The PDK used here is IHP SG13G2 with a modified .lib file: the timing, capacitance and power values were changed, while the .lef, .gds and wire RC files are unchanged. All results below are for the modified .lib, and differ from what the original PDK gives.

### src/rtl/obstacle_spawner_pkg.sv
// Shared types and constants for the obstacle spawner.
// Latency: n/a (package only).
// Backpressure: n/a (package only).
package obstacle_spawner_pkg;

  // Motion FSM states
  typedef enum logic [1:0] {
    ST_INIT = 2'd0,
    ST_RUN  = 2'd1,
    ST_HALT = 2'd2
  } state_e;

  localparam int POS_W_DEF = 12;
  localparam int FRAC_DEF  = 2;

  // 16-bit Galois LFSR, polynomial x^16 + x^14 + x^13 + x^11 + 1 (right-shift form)
  localparam int          LFSR_W    = 16;
  localparam logic [15:0] LFSR_TAPS = 16'hB400;

  // Whole pixels to fixed point with `frac` fractional bits
  function automatic int px_to_fixed(input int px, input int frac);
    return px * (1 << frac);
  endfunction

endpackage

### src/rtl/spawn_lfsr.sv
// Free-running Galois LFSR supplying spawn-gap jitter; never reaches zero from a nonzero seed.
// Latency: q is registered and advances by one step every clock.
// Backpressure: none; it always advances.
//
// Ports: clk, rst (async active-high, loads SEED), q (current LFSR state).
module spawn_lfsr
  import obstacle_spawner_pkg::*;
#(
  parameter int               WIDTH = LFSR_W,
  parameter logic [WIDTH-1:0] SEED  = WIDTH'(16'hACE1)
) (
  input  logic             clk,
  input  logic             rst,
  output logic [WIDTH-1:0] q
);

  localparam logic [WIDTH-1:0] TAPS = WIDTH'(LFSR_TAPS);

  logic [WIDTH-1:0] q_q;
  logic [WIDTH-1:0] q_d;

  always_comb begin
    q_d = {1'b0, q_q[WIDTH-1:1]} ^ (q_q[0] ? TAPS : '0);
  end

  always_ff @(posedge clk or posedge rst) begin
    if (rst) begin
      q_q <= SEED;
    end else begin
      q_q <= q_d;
    end
  end

  assign q = q_q;

endmodule

### src/rtl/obstacle_spawner.sv
// Moves N_OBST obstacle slots by dino_speed once per tick, despawns them past the right edge,
// spawns new ones after a randomised gap, and shortens the tick period over time.
// Latency: outputs registered; positions and obst_sync appear the cycle after the tick. No backpressure; game_over freezes all motion.
//
// Ports: clk, rst (async active-high), game_over (freeze level), dino_speed (unsigned fixed-point step),
//        obst_pos (integer part per slot, slot k at [k*POS_W +: POS_W]), obst_active (per-slot valid),
//        obst_sync (one-cycle pulse after each update), tick_period (current clocks per tick).
module obstacle_spawner
  import obstacle_spawner_pkg::*;
#(
  parameter int          N_OBST      = 4,
  parameter int          POS_W       = POS_W_DEF,
  parameter int          FRAC        = FRAC_DEF,
  parameter int          TICK_INIT   = 200000,
  parameter int          TICK_MIN    = 50000,
  parameter int          TICK_STEP   = 10000,
  parameter int          RAMP_PERIOD = 180000000,
  parameter int          INIT_X      = 300,
  parameter int          SPAWN_X     = -50,
  parameter int          DESPAWN_X   = 1074,
  parameter int          GAP_MIN     = 256,
  parameter logic [15:0] LFSR_SEED   = 16'hACE1
) (
  input  logic                    clk,
  input  logic                    rst,
  input  logic                    game_over,
  input  logic [POS_W+FRAC-1:0]   dino_speed,
  output logic [N_OBST*POS_W-1:0] obst_pos,
  output logic [N_OBST-1:0]       obst_active,
  output logic                    obst_sync,
  output logic [31:0]             tick_period
);

  localparam int PW = POS_W + FRAC;

  localparam logic signed [PW-1:0] INIT_FX    = PW'(px_to_fixed(INIT_X, FRAC));
  localparam logic signed [PW-1:0] SPAWN_FX   = PW'(px_to_fixed(SPAWN_X, FRAC));
  localparam logic signed [PW-1:0] DESPAWN_FX = PW'(px_to_fixed(DESPAWN_X, FRAC));

  localparam logic [31:0] TICK_INIT_U = 32'(TICK_INIT);
  localparam logic [31:0] TICK_MIN_U  = 32'(TICK_MIN);
  localparam logic [31:0] TICK_STEP_U = 32'(TICK_STEP);
  localparam logic [31:0] RAMP_LAST   = 32'(RAMP_PERIOD - 1);
  localparam logic [15:0] GAP_MIN_U   = 16'(GAP_MIN);

  // State
  state_e                     state_q, state_d;
  logic [N_OBST-1:0][PW-1:0]  pos_q, pos_d;
  logic [N_OBST-1:0]          act_q, act_d;
  logic [15:0]                gap_q, gap_d;
  logic [31:0]                tick_cnt_q, tick_cnt_d;
  logic [31:0]                ramp_cnt_q, ramp_cnt_d;
  logic [31:0]                period_q, period_d;
  logic                       sync_q, sync_d;

  logic [LFSR_W-1:0] lfsr_q;
  logic              unused_lfsr_hi;

  // Combinational helpers
  logic              run_go;
  logic              tick;
  logic              free_found;
  logic [N_OBST-1:0] spawn_oh;
  logic [PW-1:0]     nx;

  spawn_lfsr #(
    .WIDTH (LFSR_W),
    .SEED  (LFSR_SEED)
  ) u_lfsr (
    .clk (clk),
    .rst (rst),
    .q   (lfsr_q)
  );

  // Only the low byte feeds the gap jitter
  assign unused_lfsr_hi = ^lfsr_q[LFSR_W-1:8];

  // Lowest-index slot that is free before this tick; computed from the
  // pre-tick flags so a slot despawned on this tick cannot be reused until the next one.
  always_comb begin
    free_found = 1'b0;
    spawn_oh   = '0;
    for (int k = 0; k < N_OBST; k++) begin
      if (!act_q[k] && !free_found) begin
        spawn_oh[k] = 1'b1;
        free_found  = 1'b1;
      end
    end
  end

  // A game_over arriving on a tick cycle suppresses the tick, since motion only counts when !game_over.
  assign run_go = (state_q == ST_RUN) && !game_over;
  assign tick   = run_go && (tick_cnt_q >= period_q - 32'd1);

  always_comb begin
    state_d    = state_q;
    pos_d      = pos_q;
    act_d      = act_q;
    gap_d      = gap_q;
    tick_cnt_d = tick_cnt_q;
    ramp_cnt_d = ramp_cnt_q;
    period_d   = period_q;
    sync_d     = 1'b0;
    nx         = '0;

    case (state_q)
      ST_INIT: begin
        for (int k = 0; k < N_OBST; k++) begin
          pos_d[k] = SPAWN_FX;
          act_d[k] = 1'b0;
        end
        pos_d[0] = INIT_FX;
        act_d[0] = 1'b1;
        gap_d    = GAP_MIN_U;
        state_d  = ST_RUN;
      end

      ST_RUN: begin
        if (game_over) begin
          state_d = ST_HALT;
        end else begin
          // Speed ramp; the tick decision above used the old period, so a
          // ramp landing on a tick only affects the following interval.
          if (ramp_cnt_q == RAMP_LAST) begin
            ramp_cnt_d = '0;
            period_d   = (period_q >= TICK_MIN_U + TICK_STEP_U) ? (period_q - TICK_STEP_U)
                                                                 : TICK_MIN_U;
          end else begin
            ramp_cnt_d = ramp_cnt_q + 32'd1;
          end

          if (tick) begin
            tick_cnt_d = '0;
            sync_d     = 1'b1;

            for (int k = 0; k < N_OBST; k++) begin
              if (act_q[k]) begin
                nx = pos_q[k] + dino_speed;
                // Signed >= so that a large step overshooting the edge is still caught
                if ($signed(nx) >= DESPAWN_FX) begin
                  act_d[k] = 1'b0;
                  pos_d[k] = SPAWN_FX;
                end else begin
                  pos_d[k] = nx;
                end
              end
            end

            if (gap_q != 16'd0) begin
              gap_d = gap_q - 16'd1;
            end else if (free_found) begin
              for (int k = 0; k < N_OBST; k++) begin
                if (spawn_oh[k]) begin
                  act_d[k] = 1'b1;
                  pos_d[k] = SPAWN_FX;
                end
              end
              gap_d = GAP_MIN_U + {8'd0, lfsr_q[7:0]};
            end
            // else: every slot busy, gap stays 0 and the spawn retries next tick
          end else begin
            tick_cnt_d = tick_cnt_q + 32'd1;
          end
        end
      end

      ST_HALT: begin
        if (!game_over) state_d = ST_RUN;
      end

      default: state_d = ST_INIT;
    endcase
  end

  always_ff @(posedge clk or posedge rst) begin
    if (rst) begin
      state_q    <= ST_INIT;
      pos_q      <= {N_OBST{SPAWN_FX}};
      act_q      <= '0;
      gap_q      <= GAP_MIN_U;
      tick_cnt_q <= '0;
      ramp_cnt_q <= '0;
      period_q   <= TICK_INIT_U;
      sync_q     <= 1'b0;
    end else begin
      state_q    <= state_d;
      pos_q      <= pos_d;
      act_q      <= act_d;
      gap_q      <= gap_d;
      tick_cnt_q <= tick_cnt_d;
      ramp_cnt_q <= ramp_cnt_d;
      period_q   <= period_d;
      sync_q     <= sync_d;
    end
  end

  always_comb begin
    obst_pos = '0;
    for (int k = 0; k < N_OBST; k++) begin
      obst_pos[k*POS_W +: POS_W] = pos_q[k][PW-1:FRAC];
    end
  end

  assign obst_active = act_q;
  assign obst_sync   = sync_q;
  assign tick_period = period_q;

endmodule

### config.mk
export PLATFORM = ihp-sg13g2
export DESIGN_NAME = obstacle_spawner
export DESIGN_NICKNAME = d
export VERILOG_FILES = /design/src/rtl/obstacle_spawner_pkg.sv /design/src/rtl/spawn_lfsr.sv /design/src/rtl/obstacle_spawner.sv
export SDC_FILE = /design/constraint.sdc
export NUM_CORES = 1
export LEC_CHECK = 0
export ABC_CLOCK_PERIOD_IN_PS = 5070
export BUFFER_PORTS_ARGS = -buffer_cell sg13g2_buf_2
export CORE_AREA = 25 25 249 252
export DETAILED_ROUTE_END_ITERATION = 12
export DIE_AREA = 0 0 274 277
export HOLD_SLACK_MARGIN = 0.08
export LIB_FILES = /design/modified/sg13g2_stdcell_typ_1p20V_25C.lib
export PLACE_DENSITY = 0.85
export SETUP_SLACK_MARGIN = 0.4
export SYNTH_ARGS = -nofsm -noshare
export SYNTH_HDL_FRONTEND = slang
export SYNTH_HIERARCHICAL = 1
export SYNTH_SLANG_ARGS = --single-unit
export TNS_END_PERCENT = 30
### constraint.sdc
create_clock -name clk -period 5.07 [get_ports clk]
set_input_delay 0.7605 -clock clk [delete_from_list [all_inputs] [get_ports clk]]
set_output_delay 0.7605 -clock clk [all_outputs]
set_load 0.05 [all_outputs]
### ihp-sg13g2_excerpts/config.mk
# Some lines of ihp-sg13g2/config.mk
# The design's config.mk overrides what is set with ?=.
export DONT_USE_CELLS += \
sg13g2_lgcp_1 \
sg13g2_sighold \
sg13g2_slgcp_1 \
sg13g2_dfrbp_2
export IO_PLACER_V ?= Metal2
export IO_PLACER_H ?= Metal3
export CORE_MARGIN ?= 17.5
export PLACE_DENSITY ?= 0.65
export MIN_ROUTING_LAYER    ?= Metal2
export MAX_ROUTING_LAYER    ?= Metal5
### ihp-sg13g2_excerpts/tech.lef
# Some lines of ihp-sg13g2/lef/sg13g2_tech.lef
LAYER Metal1
  TYPE ROUTING ;
  DIRECTION HORIZONTAL ;
  PITCH 0.42 ;
  WIDTH 0.16 ;
END Metal1
LAYER Metal2
  TYPE ROUTING ;
  DIRECTION VERTICAL ;
  PITCH 0.48 ;
  WIDTH 0.20 ;
END Metal2
LAYER Metal3
  TYPE ROUTING ;
  DIRECTION HORIZONTAL ;
  PITCH 0.42 ;
  WIDTH 0.20 ;
END Metal3
LAYER Metal4
  TYPE ROUTING ;
  DIRECTION VERTICAL ;
  PITCH 0.48 ;
  WIDTH 0.20 ;
END Metal4
LAYER Metal5
  TYPE ROUTING ;
  DIRECTION HORIZONTAL ;
  PITCH 0.42 ;
  WIDTH 0.20 ;
END Metal5
# Some lines of ihp-sg13g2/lef/sg13g2_stdcell.lef
SITE CoreSite
  CLASS CORE ;
  SIZE 0.48 BY 3.78 ;
END CoreSite
### ihp-sg13g2_excerpts/setRC.tcl
# Some lines of ihp-sg13g2/setRC.tcl
# Resistance in kohm and capacitance in pF, per um of wire. Final timing uses extracted values instead.
set_layer_rc -layer Metal2 -resistance 2.53519E-03 -capacitance 1.69121E-04
set_layer_rc -layer Metal3 -resistance 1.54329E-03 -capacitance 1.82832E-04
set_layer_rc -layer Metal4 -resistance 6.31424E-04 -capacitance 1.66454E-04
set_layer_rc -layer Metal5 -resistance 6.84051E-04 -capacitance 8.57431E-05
set_wire_rc -signal -resistance 2.07259E-03 -capacitance 1.73072E-04
set_wire_rc -clock -resistance 2.48603E-03 -capacitance 1.44812E-04
### ihp-sg13g2_excerpts/modified/cells.lib
/* Modified .lib (not the original IHP SG13G2 values) */
/* Excerpt of the modified library that the flow read. Cells: for some kinds of gate, the type with
   the most instances after synthesis. Some cells of the worst setup path after layout are included.
   Delay tables are given for some arcs of that path, cut to the rows and columns near its slews and
   loads. Further tables are examples, with their first few index points only. Other cells,
   attributes and tables are omitted. */
/* /design/modified/sg13g2_stdcell_typ_1p20V_25C.lib (modified) */
library (sg13g2_stdcell_typ_1p20V_25C) {
  delay_model : table_lookup;
  capacitive_load_unit (1,pf);
  leakage_power_unit : "1pW";
  time_unit : "1ns";
  voltage_unit : "1V";
  nom_voltage : 1.2;
  power_lut_template (POWER_7x7ds1) {
    variable_1 : input_transition_time;
    variable_2 : total_output_net_capacitance;
  }
  lu_table_template (TIMING_DELAY_7x7ds1) {
    variable_1 : input_net_transition;
    variable_2 : total_output_net_capacitance;
  }
  power_lut_template (passive_POWER_7x1ds1) {
    variable_1 : input_transition_time;
  }
  cell (sg13g2_a21oi_1) {
    area : 9.072;
    cell_leakage_power : 62.9624;
    pin (Y) {
      direction : "output";
      function : "!((A1*A2)+B1)";
    }
    pin (A1) {
      direction : "input";
      capacitance : 0.00322489;
      rise_capacitance : 0.00319493;
      fall_capacitance : 0.00325485;
    }
    pin (A2) {
      direction : "input";
      capacitance : 0.00326295;
      rise_capacitance : 0.00331253;
      fall_capacitance : 0.00321338;
    }
    pin (B1) {
      direction : "input";
      capacitance : 0.00307977;
      rise_capacitance : 0.00315522;
      fall_capacitance : 0.00300434;
    }
  }
  cell (sg13g2_a21oi_2) {
    area : 14.5152;
    pin (Y) {
      direction : "output";
      function : "!((A1*A2)+B1)";
      timing () {
        related_pin : "A2";
        timing_sense : negative_unate;
        timing_type : combinational;
        cell_fall (TIMING_DELAY_7x7ds1) {
          index_1 ("0.174, 0.3294");
          index_2 ("0.001, 0.0468");
          values ( \
            "0.163743, 0.392326", \
            "0.210338, 0.493044" \
          );
        }
      }
    }
    pin (A1) {
      direction : "input";
      capacitance : 0.00621995;
      rise_capacitance : 0.00616118;
      fall_capacitance : 0.00627872;
    }
    pin (A2) {
      direction : "input";
      capacitance : 0.0065059;
      rise_capacitance : 0.00660336;
      fall_capacitance : 0.00640844;
    }
    pin (B1) {
      direction : "input";
      capacitance : 0.00603492;
      rise_capacitance : 0.00618637;
      fall_capacitance : 0.00588346;
    }
  }
  cell (sg13g2_and2_1) {
    area : 9.072;
    cell_leakage_power : 110.088;
    pin (X) {
      direction : "output";
      function : "(A*B)";
      timing () {
        related_pin : "A";
        timing_sense : positive_unate;
        timing_type : combinational;
        cell_rise (TIMING_DELAY_7x7ds1) {
          index_1 ("0.0966, 0.174");
          index_2 ("0.001, 0.0234, 0.039");
          values ( \
            "0.171368, 0.292746, 0.368657", \
            "0.208123, 0.330939, 0.407244" \
          );
        }
      }
    }
    pin (A) {
      direction : "input";
      capacitance : 0.00333075;
      rise_capacitance : 0.00333312;
      fall_capacitance : 0.00332837;
    }
    pin (B) {
      direction : "input";
      capacitance : 0.00332232;
      rise_capacitance : 0.00339224;
      fall_capacitance : 0.00325239;
    }
  }
  cell (sg13g2_buf_1) {
    area : 7.2576;
    cell_leakage_power : 41.9205;
    pin (X) {
      direction : "output";
      function : "A";
    }
    pin (A) {
      direction : "input";
      capacitance : 0.0026029;
      rise_capacitance : 0.00263664;
      fall_capacitance : 0.00256916;
    }
  }
  cell (sg13g2_buf_8) {
    area : 23.5872;
    pin (X) {
      direction : "output";
      function : "A";
      timing () {
        related_pin : "A";
        timing_sense : positive_unate;
        timing_type : combinational;
        cell_fall (TIMING_DELAY_7x7ds1) {
          index_1 ("0.174, 0.3294, 0.6408");
          index_2 ("0.001, 0.1872");
          values ( \
            "0.182408, 0.283027", \
            "0.234584, 0.342339", \
            "0.306038, 0.427611" \
          );
        }
      }
    }
    pin (A) {
      direction : "input";
      capacitance : 0.00985065;
      rise_capacitance : 0.0100152;
      fall_capacitance : 0.00968613;
    }
  }
  cell (sg13g2_dfrbpq_1) {
    area : 48.9888;
    cell_leakage_power : 260.363;
    pin (Q) {
      direction : "output";
      function : "IQ";
    }
    pin (CLK) {
      direction : "input";
      capacitance : 0.00246502;
      rise_capacitance : 0.00264272;
      fall_capacitance : 0.00225769;
      internal_power () {
        rise_power (passive_POWER_7x1ds1) {
          index_1 ("0.0186, 0.0966, 0.174");
          values ( \
            "0.0145818, 0.0140719, 0.0141067" \
          );
        }
      }
    }
    pin (D) {
      direction : "input";
      capacitance : 0.00126346;
      rise_capacitance : 0.00125448;
      fall_capacitance : 0.00127245;
    }
    pin (RESET_B) {
      direction : "input";
      capacitance : 0.00452713;
      rise_capacitance : 0.00453597;
      fall_capacitance : 0.00451976;
    }
    ff (IQ,IQN) {
      clear : "RESET_B'";
      clocked_on : "CLK";
      next_state : "D";
    }
  }
  cell (sg13g2_dfrbpq_2) {
    area : 50.8032;
    pin (Q) {
      direction : "output";
      function : "IQ";
      timing () {
        related_pin : "CLK";
        timing_sense : non_unate;
        timing_type : rising_edge;
        cell_rise (TIMING_DELAY_7x7ds1) {
          index_1 ("0.0186, 0.0966");
          index_2 ("0.001, 0.0468, 0.078");
          values ( \
            "0.242845, 0.346905, 0.410066", \
            "0.297291, 0.401338, 0.464451" \
          );
        }
      }
    }
    pin (CLK) {
      direction : "input";
      capacitance : 0.00247336;
      rise_capacitance : 0.00265137;
      fall_capacitance : 0.00226568;
    }
    pin (D) {
      direction : "input";
      capacitance : 0.00126672;
      rise_capacitance : 0.00125786;
      fall_capacitance : 0.00127558;
    }
    pin (RESET_B) {
      direction : "input";
      capacitance : 0.00456634;
      rise_capacitance : 0.00457556;
      fall_capacitance : 0.00455866;
    }
    ff (IQ,IQN) {
      clear : "RESET_B'";
      clocked_on : "CLK";
      next_state : "D";
    }
  }
  cell (sg13g2_inv_1) {
    area : 5.4432;
    cell_leakage_power : 44.7323;
    pin (Y) {
      direction : "output";
      function : "!(A)";
      timing () {
        related_pin : "A";
        timing_sense : negative_unate;
        timing_type : combinational;
        cell_rise (TIMING_DELAY_7x7ds1) {
          index_1 ("0.0186, 0.0966, 0.174");
          index_2 ("0.001, 0.0234, 0.039");
          values ( \
            "0.0275567, 0.113762, 0.171704", \
            "0.0533768, 0.170688, 0.230938", \
            "0.0662755, 0.21578, 0.283058" \
          );
        }
      }
    }
    pin (A) {
      direction : "input";
      capacitance : 0.00361299;
      rise_capacitance : 0.00367819;
      fall_capacitance : 0.00354779;
    }
  }
  cell (sg13g2_mux2_1) {
    area : 18.144;
    cell_leakage_power : 182.291;
    pin (X) {
      direction : "output";
      function : "(!S*A0)+(S*A1)";
      timing () {
        related_pin : "A0";
        timing_sense : positive_unate;
        timing_type : combinational;
        cell_rise (TIMING_DELAY_7x7ds1) {
          index_1 ("0.0186, 0.0966, 0.174");
          index_2 ("0.001, 0.0234, 0.039");
          values ( \
            "0.0878716, 0.166418, 0.21579", \
            "0.127371, 0.206288, 0.255768", \
            "0.154251, 0.234161, 0.283799" \
          );
        }
      }
    }
    pin (A0) {
      direction : "input";
      capacitance : 0.00364252;
      rise_capacitance : 0.00369814;
      fall_capacitance : 0.00358688;
    }
    pin (A1) {
      direction : "input";
      capacitance : 0.00377884;
      rise_capacitance : 0.00383424;
      fall_capacitance : 0.00372344;
    }
    pin (S) {
      direction : "input";
      capacitance : 0.00661591;
      rise_capacitance : 0.00667653;
      fall_capacitance : 0.00655528;
    }
  }
  cell (sg13g2_nand2_1) {
    area : 7.2576;
    cell_leakage_power : 38.1854;
    pin (Y) {
      direction : "output";
      function : "!(A*B)";
    }
    pin (A) {
      direction : "input";
      capacitance : 0.00357855;
      rise_capacitance : 0.00363027;
      fall_capacitance : 0.00352683;
    }
    pin (B) {
      direction : "input";
      capacitance : 0.00369287;
      rise_capacitance : 0.00383908;
      fall_capacitance : 0.00354665;
    }
  }
  cell (sg13g2_nand3_1) {
    area : 9.072;
    pin (Y) {
      direction : "output";
      function : "!(A*B*C)";
      timing () {
        related_pin : "B";
        timing_sense : negative_unate;
        timing_type : combinational;
        cell_fall (TIMING_DELAY_7x7ds1) {
          index_1 ("0.0186, 0.0966");
          index_2 ("0.001, 0.0234");
          values ( \
            "0.0677098, 0.239577", \
            "0.100712, 0.283293" \
          );
        }
      }
    }
    pin (A) {
      direction : "input";
      capacitance : 0.00357091;
      rise_capacitance : 0.00361552;
      fall_capacitance : 0.00352631;
    }
    pin (B) {
      direction : "input";
      capacitance : 0.00373177;
      rise_capacitance : 0.00386249;
      fall_capacitance : 0.00360105;
    }
    pin (C) {
      direction : "input";
      capacitance : 0.00369417;
      rise_capacitance : 0.00384431;
      fall_capacitance : 0.00354403;
    }
  }
  cell (sg13g2_nor2_1) {
    area : 7.2576;
    cell_leakage_power : 41.4618;
    pin (Y) {
      direction : "output";
      function : "!(A+B)";
    }
    pin (A) {
      direction : "input";
      capacitance : 0.00346638;
      rise_capacitance : 0.00343389;
      fall_capacitance : 0.00349887;
    }
    pin (B) {
      direction : "input";
      capacitance : 0.00332773;
      rise_capacitance : 0.00341176;
      fall_capacitance : 0.00324369;
    }
  }
  cell (sg13g2_nor2b_2) {
    area : 12.7008;
    pin (Y) {
      direction : "output";
      function : "!(A+!B_N)";
      timing () {
        related_pin : "B_N";
        timing_sense : positive_unate;
        timing_type : combinational;
        cell_rise (TIMING_DELAY_7x7ds1) {
          index_1 ("0.0186, 0.0966, 0.174");
          index_2 ("0.001, 0.0468");
          values ( \
            "0.117836, 0.320973", \
            "0.174876, 0.37819", \
            "0.212745, 0.417249" \
          );
        }
      }
    }
    pin (A) {
      direction : "input";
      capacitance : 0.00646568;
      rise_capacitance : 0.0066439;
      fall_capacitance : 0.00628748;
    }
    pin (B_N) {
      direction : "input";
      capacitance : 0.00305574;
      rise_capacitance : 0.00310652;
      fall_capacitance : 0.00300495;
    }
  }
  cell (sg13g2_o21ai_1) {
    area : 9.072;
    cell_leakage_power : 53.1888;
    pin (Y) {
      direction : "output";
      function : "!((A1+A2)*B1)";
      timing () {
        related_pin : "A2";
        timing_sense : negative_unate;
        timing_type : combinational;
        cell_rise (TIMING_DELAY_7x7ds1) {
          index_1 ("0.0186, 0.0966, 0.174");
          index_2 ("0.001, 0.0234");
          values ( \
            "0.100592, 0.372146", \
            "0.151184, 0.433426", \
            "0.186692, 0.493287" \
          );
        }
      }
      internal_power () {
        related_pin : "B1";
        rise_power (POWER_7x7ds1) {
          index_1 ("0.0186, 0.0966, 0.174");
          index_2 ("0.001, 0.0234, 0.039");
          values ( \
            "0.00167436, 0.0021821, 0.00217457", \
            "0.00152273, 0.00194875, 0.00198728", \
            "0.00166932, 0.00180573, 0.00194054" \
          );
        }
      }
    }
    pin (A1) {
      direction : "input";
      capacitance : 0.00414701;
      rise_capacitance : 0.00426094;
      fall_capacitance : 0.00403307;
    }
    pin (A2) {
      direction : "input";
      capacitance : 0.00410894;
      rise_capacitance : 0.00433887;
      fall_capacitance : 0.003879;
    }
    pin (B1) {
      direction : "input";
      capacitance : 0.00394784;
      rise_capacitance : 0.00405853;
      fall_capacitance : 0.00383716;
    }
  }
  cell (sg13g2_or2_1) {
    area : 9.072;
    cell_leakage_power : 42.5112;
    pin (X) {
      direction : "output";
      function : "(A+B)";
      timing () {
        related_pin : "A";
        timing_sense : positive_unate;
        timing_type : combinational;
        cell_rise (TIMING_DELAY_7x7ds1) {
          index_1 ("0.0186, 0.0966, 0.174");
          index_2 ("0.001, 0.0234, 0.039");
          values ( \
            "0.0614397, 0.133352, 0.180694", \
            "0.101948, 0.174431, 0.22183", \
            "0.128072, 0.201502, 0.248857" \
          );
        }
      }
    }
    pin (A) {
      direction : "input";
      capacitance : 0.00249344;
      rise_capacitance : 0.00248389;
      fall_capacitance : 0.00250297;
    }
    pin (B) {
      direction : "input";
      capacitance : 0.00232009;
      rise_capacitance : 0.00237245;
      fall_capacitance : 0.00226772;
    }
  }
  cell (sg13g2_tielo) {
    area : 7.2576;
    cell_leakage_power : 28.924;
    pin (L_LO) {
      direction : "output";
      function : "0";
    }
  }
  cell (sg13g2_xnor2_1) {
    area : 14.5152;
    cell_leakage_power : 130.494;
    pin (Y) {
      direction : "output";
      function : "!(A^B)";
      timing () {
        related_pin : "A";
        timing_sense : non_unate;
        timing_type : combinational;
        cell_rise (TIMING_DELAY_7x7ds1) {
          index_1 ("0.0186, 0.0966, 0.174");
          index_2 ("0.001, 0.0234");
          values ( \
            "0.0549401, 0.188279", \
            "0.0827572, 0.220769", \
            "0.100038, 0.248831" \
          );
        }
      }
      internal_power () {
        related_pin : "B";
        rise_power (POWER_7x7ds1) {
          index_1 ("0.0186, 0.0966, 0.174");
          index_2 ("0.001, 0.0234");
          values ( \
            "0.011057, 0.011011", \
            "0.0105883, 0.0108074", \
            "0.010596, 0.0108268" \
          );
        }
      }
    }
    pin (A) {
      direction : "input";
      capacitance : 0.00517205;
      rise_capacitance : 0.00520258;
      fall_capacitance : 0.00514151;
    }
    pin (B) {
      direction : "input";
      capacitance : 0.00468125;
      rise_capacitance : 0.00470084;
      fall_capacitance : 0.00466165;
    }
  }
}
(results with the modified .lib)
Use of the excerpt's cells after synthesis
instances and area
  cell type                      number  area of all instances (µm²)
  o21ai_1                        213     1932.3
  buf_1                          210     1524.1
  nand2_1                        189     1371.7
  dfrbpq_1                       187     9160.9
  nor2_1                         177     1284.6
  inv_1                          133     723.9
  xnor2_1                        110     1596.7
  a21oi_1                        99      898.1
  nand3_1                        77      698.5
  and2_1                         64      580.6
  or2_1                          47      426.4
  mux2_1                         20      362.9
  buf_8                          10      235.9
  a21oi_2                        7       101.6
  nor2b_2                        2       25.4
  tielo                          1       7.3
  types not in the excerpt (20)  621     7220.0
  all cells                      2167    28150.9

Cell delays on the worst setup path of the routed design
Loads are pin plus wire capacitance. Wire resistance can move a delay away from a plain table lookup.

start of the path
  path type = register to register
  launch clock arrival = 0.6193 ns

arc by arc
  cell type  pins      transitions   input wire delay (ns)  input transition (ns)  fanout  output load (pF)  cell delay (ns)
  dfrbpq_2   CLK -> Q  rise -> rise  0.0000                 0.0472                 5       0.0232            0.3132
  nor2b_2    B_N -> Y  rise -> rise  0.0002                 0.0854                 2       0.0090            0.2020
  and4_2     D -> X    rise -> rise  0.0001                 0.1015                 8       0.0547            0.5379
  a21oi_2    A2 -> Y   rise -> fall  0.0007                 0.2412                 1       0.0070            0.2171
  o21ai_1    B1 -> Y   fall -> rise  0.0001                 0.1235                 2       0.0126            0.1874
  and4_1     B -> X    rise -> rise  0.0002                 0.2865                 2       0.0090            0.4142
  and2_1     A -> X    rise -> rise  0.0001                 0.1113                 1       0.0066            0.2087
  a221oi_1   B2 -> Y   rise -> fall  0.0001                 0.0741                 1       0.0085            0.1984
  a221oi_1   B1 -> Y   fall -> rise  0.0002                 0.1997                 2       0.0119            0.4732
  a221oi_1   A1 -> Y   rise -> fall  0.0002                 0.4048                 1       0.0153            0.4923
  buf_8      A -> X    fall -> fall  0.0003                 0.3691                 7       0.0476            0.2708
  o21ai_1    A2 -> Y   fall -> rise  0.0010                 0.0673                 2       0.0092            0.2337
  buf_2      A -> X    rise -> rise  0.0001                 0.2283                 6       0.0375            0.2754
  buf_8      A -> X    rise -> rise  0.0011                 0.1301                 3       0.0152            0.1606
  a21o_1     A2 -> X   rise -> rise  0.0001                 0.0385                 1       0.0048            0.1986
  nand3_1    B -> Y    rise -> fall  0.0000                 0.0748                 1       0.0025            0.1038

end of the path
  data arrival time = 5.1108 ns
  data required time = 5.4943 ns
  setup slack = 0.3835 ns

(results with the modified .lib)
==> flow_metrics.tcl <==
set metrics [dict create \
    status "finished with violations" \
    violations "max-fanout violations" \
    drc 0 \
    cts_buffers 49 \
    diodes 0 \
    fillers 2623 \
    crit_start "tick_period[8]" \
    cts_tree "done" \
    max_slew_margin_pct 74.8 \
    hold_ws_ns 0.294 \
    hold_viol_final 0 \
    postSynthAreaPerCell_sq_um 13.0 \
    wl_mm 59.6 \
    grt_pass1_wl_mm 91.6 \
    peakVddDrop_mv 3.80 \
    ioPinCount 102 \
    dr.pass1.iters 5 \
    core_region_area_sq_um 49800 \
    leakagePower_nw 702 \
    die_y_microns 277 \
    grt-ovfl-total 0 \
    pwr_density_cell_nw_per_um2 167 \
    clock_sinks 187 \
    setup_slack_ns 0.384 \
    fp-row-count 59 \
    endpoint_kind "flop" \
    ys_warn_count 4 \
    synth_cells 2160 \
    final_nets 2271 \
    drv_fanout 1 \
    syn-cell-area_sq_um 28100 \
    num_vias 15500 \
    endpoint "obst_pos[1]" \
    reg2reg_depth 15 \
    ctsHoldBuffers 0 \
    wl_per_cell_microns 26.4 \
    critical_path_required_ns 5.49 \
    period_needed_ns 4.69 \
    tightest_slew_ns 0.631 \
    place_ws_ns -0.266 \
    gp_congestion 0.522 \
    timing.rr.end "obst_pos[1]" \
    cts.clk_slew.worst_paths_ns 0.05 \
    grt_use_total_pct 9.77 \
    grt_pass1_vias 14200 \
    cp_max_fo 8 \
    drtAntennaViolNets 0 \
    setup_viol 0 \
    die_w_microns 274 \
    cts_max_level 5 \
    skew_ns 0.0151 \
    crit_type "reg -> reg" \
    root_buffer "buf_8" \
    grt_max_degree 17 \
    antenna_found_initial 0 \
    drt-initial-drc-count 1403 \
    critPathLaunchType "flop" \
    rsz0062_at_grt "true" \
    area.growth.synth_to_final_pct 6.99 \
    hold_class "reg -> reg" \
    worstReg2RegStart "tick_period[8]" \
    viasPerCell 6.85 \
    maxCapViolCount 0 \
    fin_crit_sh_pct 92.4 \
    fin_setup_tns_ns 0 \
    die-area_sq_um 75900 \
    drive_gt1_share_pct 11.6 \
    dp_hpwl_mm 45.3 \
    io_buffers 97 \
    taps 0 \
    arrival_ns 5.11 \
    clkLatencyLatePin_ns 0.62 \
    fmax_mhz 213 \
    clockBufferDepth 3 \
    regToRegSetupSlack_ns 0.38 \
    drv_slew 0 \
    initial_utilization_pct 56.5 \
]
-- sequential cells by signal, indices dropped and copies added, names as in the netlist --
signal / count
gap_q: 16
obst_active: 4
obst_pos: 48
obst_sync: 1
pos_q: 8
ramp_cnt_q: 32
state_q: 2
tick_cnt_q: 32
tick_period: 28
u_lfsr/q: 16
-- repair_timing --
item,CTS,global route
resized for setup,36,29
pin swaps,31,41
setup buffers,34,37
setup endpoints to repair,94,104
-- critical path: stages (launching register included) --
cell      delay [ns]
dfrbpq_2        0.31
nor2b_2         0.20
and4_2          0.54
a21oi_2         0.22
o21ai_1         0.19
and4_1          0.41
and2_1          0.21
a221oi_1        0.20
a221oi_1        0.47
a221oi_1        0.49
buf_8           0.27
o21ai_1         0.23
buf_2           0.28
buf_8           0.16
a21o_1          0.20
nand3_1         0.10
-- final cells by class --
cell class	instances	area (sq um)	area share [%]
repair buffers	351	3050	10.1
flip-flops and latches	187	9180	30.5
multi-input cells	1526	15500	51.6
clock buffers	54	1540	5.12
tie cells	4	29.0	0.0965
inverters	135	744	2.47
-- per-layer routing --
| metal | up-vias | global-route usage (%) | routed length, microns |
|---|---|---|---|
| Metal5 | - | 0 | 23 |
| Metal4 | 8 | 0.925 | 5530 |
| Metal3 | 893 | 14.3 | 24600 |
| Metal2 | 7030 | 25.2 | 29400 |
| Metal1 | 7540 | - | - |
-- placed cells by master (no fill, tap or decap), types with 47 or more instances in the layout --
cell type	n
nor3_1	80
nor2_1	176
a221oi_1	50
nand2_1	186
nand3_1	77
inv_1	130
nand2b_1	64
o21ai_1	213
a21o_1	47
buf_1	221
buf_8	47
a21oi_1	87
and2_1	63
buf_2	117
xnor2_1	110
dfrbpq_1	174
-- through the flow --
stage | cells | power [W] | cell area, sq um | utilization, %
floorplan | 2163 | 0.00335 | 28100 | -
global placement | 2132 | 0.00346 | 27600 | 55.5
detailed placement | 2132 | 0.00348 | 27600 | 55.5
CTS | 2220 | 0.00495 | 29600 | 59.5
global route | 2257 | 0.00514 | 30100 | 60.4
finish | 2257 | 0.00502 | 30100 | 60.4
-- power breakdown --
group,internal (W),switching [W]
logic,0.000298,0.000473
clock network,0.000948,0.000504
registers,0.00273,0.0000647
-- how the worst min path moves through the flow --
stage	end	slack [ns]	cells after the start	from
5_1_grt	u_lfsr/q[8]	0.30	0	u_lfsr/q[9]
4_1_cts	u_lfsr/q[8]	0.30	0	u_lfsr/q[9]
3_5_place_dp	u_lfsr/q[8]	0.28	0	u_lfsr/q[9]
6_report	u_lfsr/q[8]	0.29	0	u_lfsr/q[9]
3_3_place_gp	u_lfsr/q[8]	0.28	0	u_lfsr/q[9]
2_1_floorplan	u_lfsr/q[8]	0.27	0	u_lfsr/q[9]
Power figures use the tool's default switching activity.
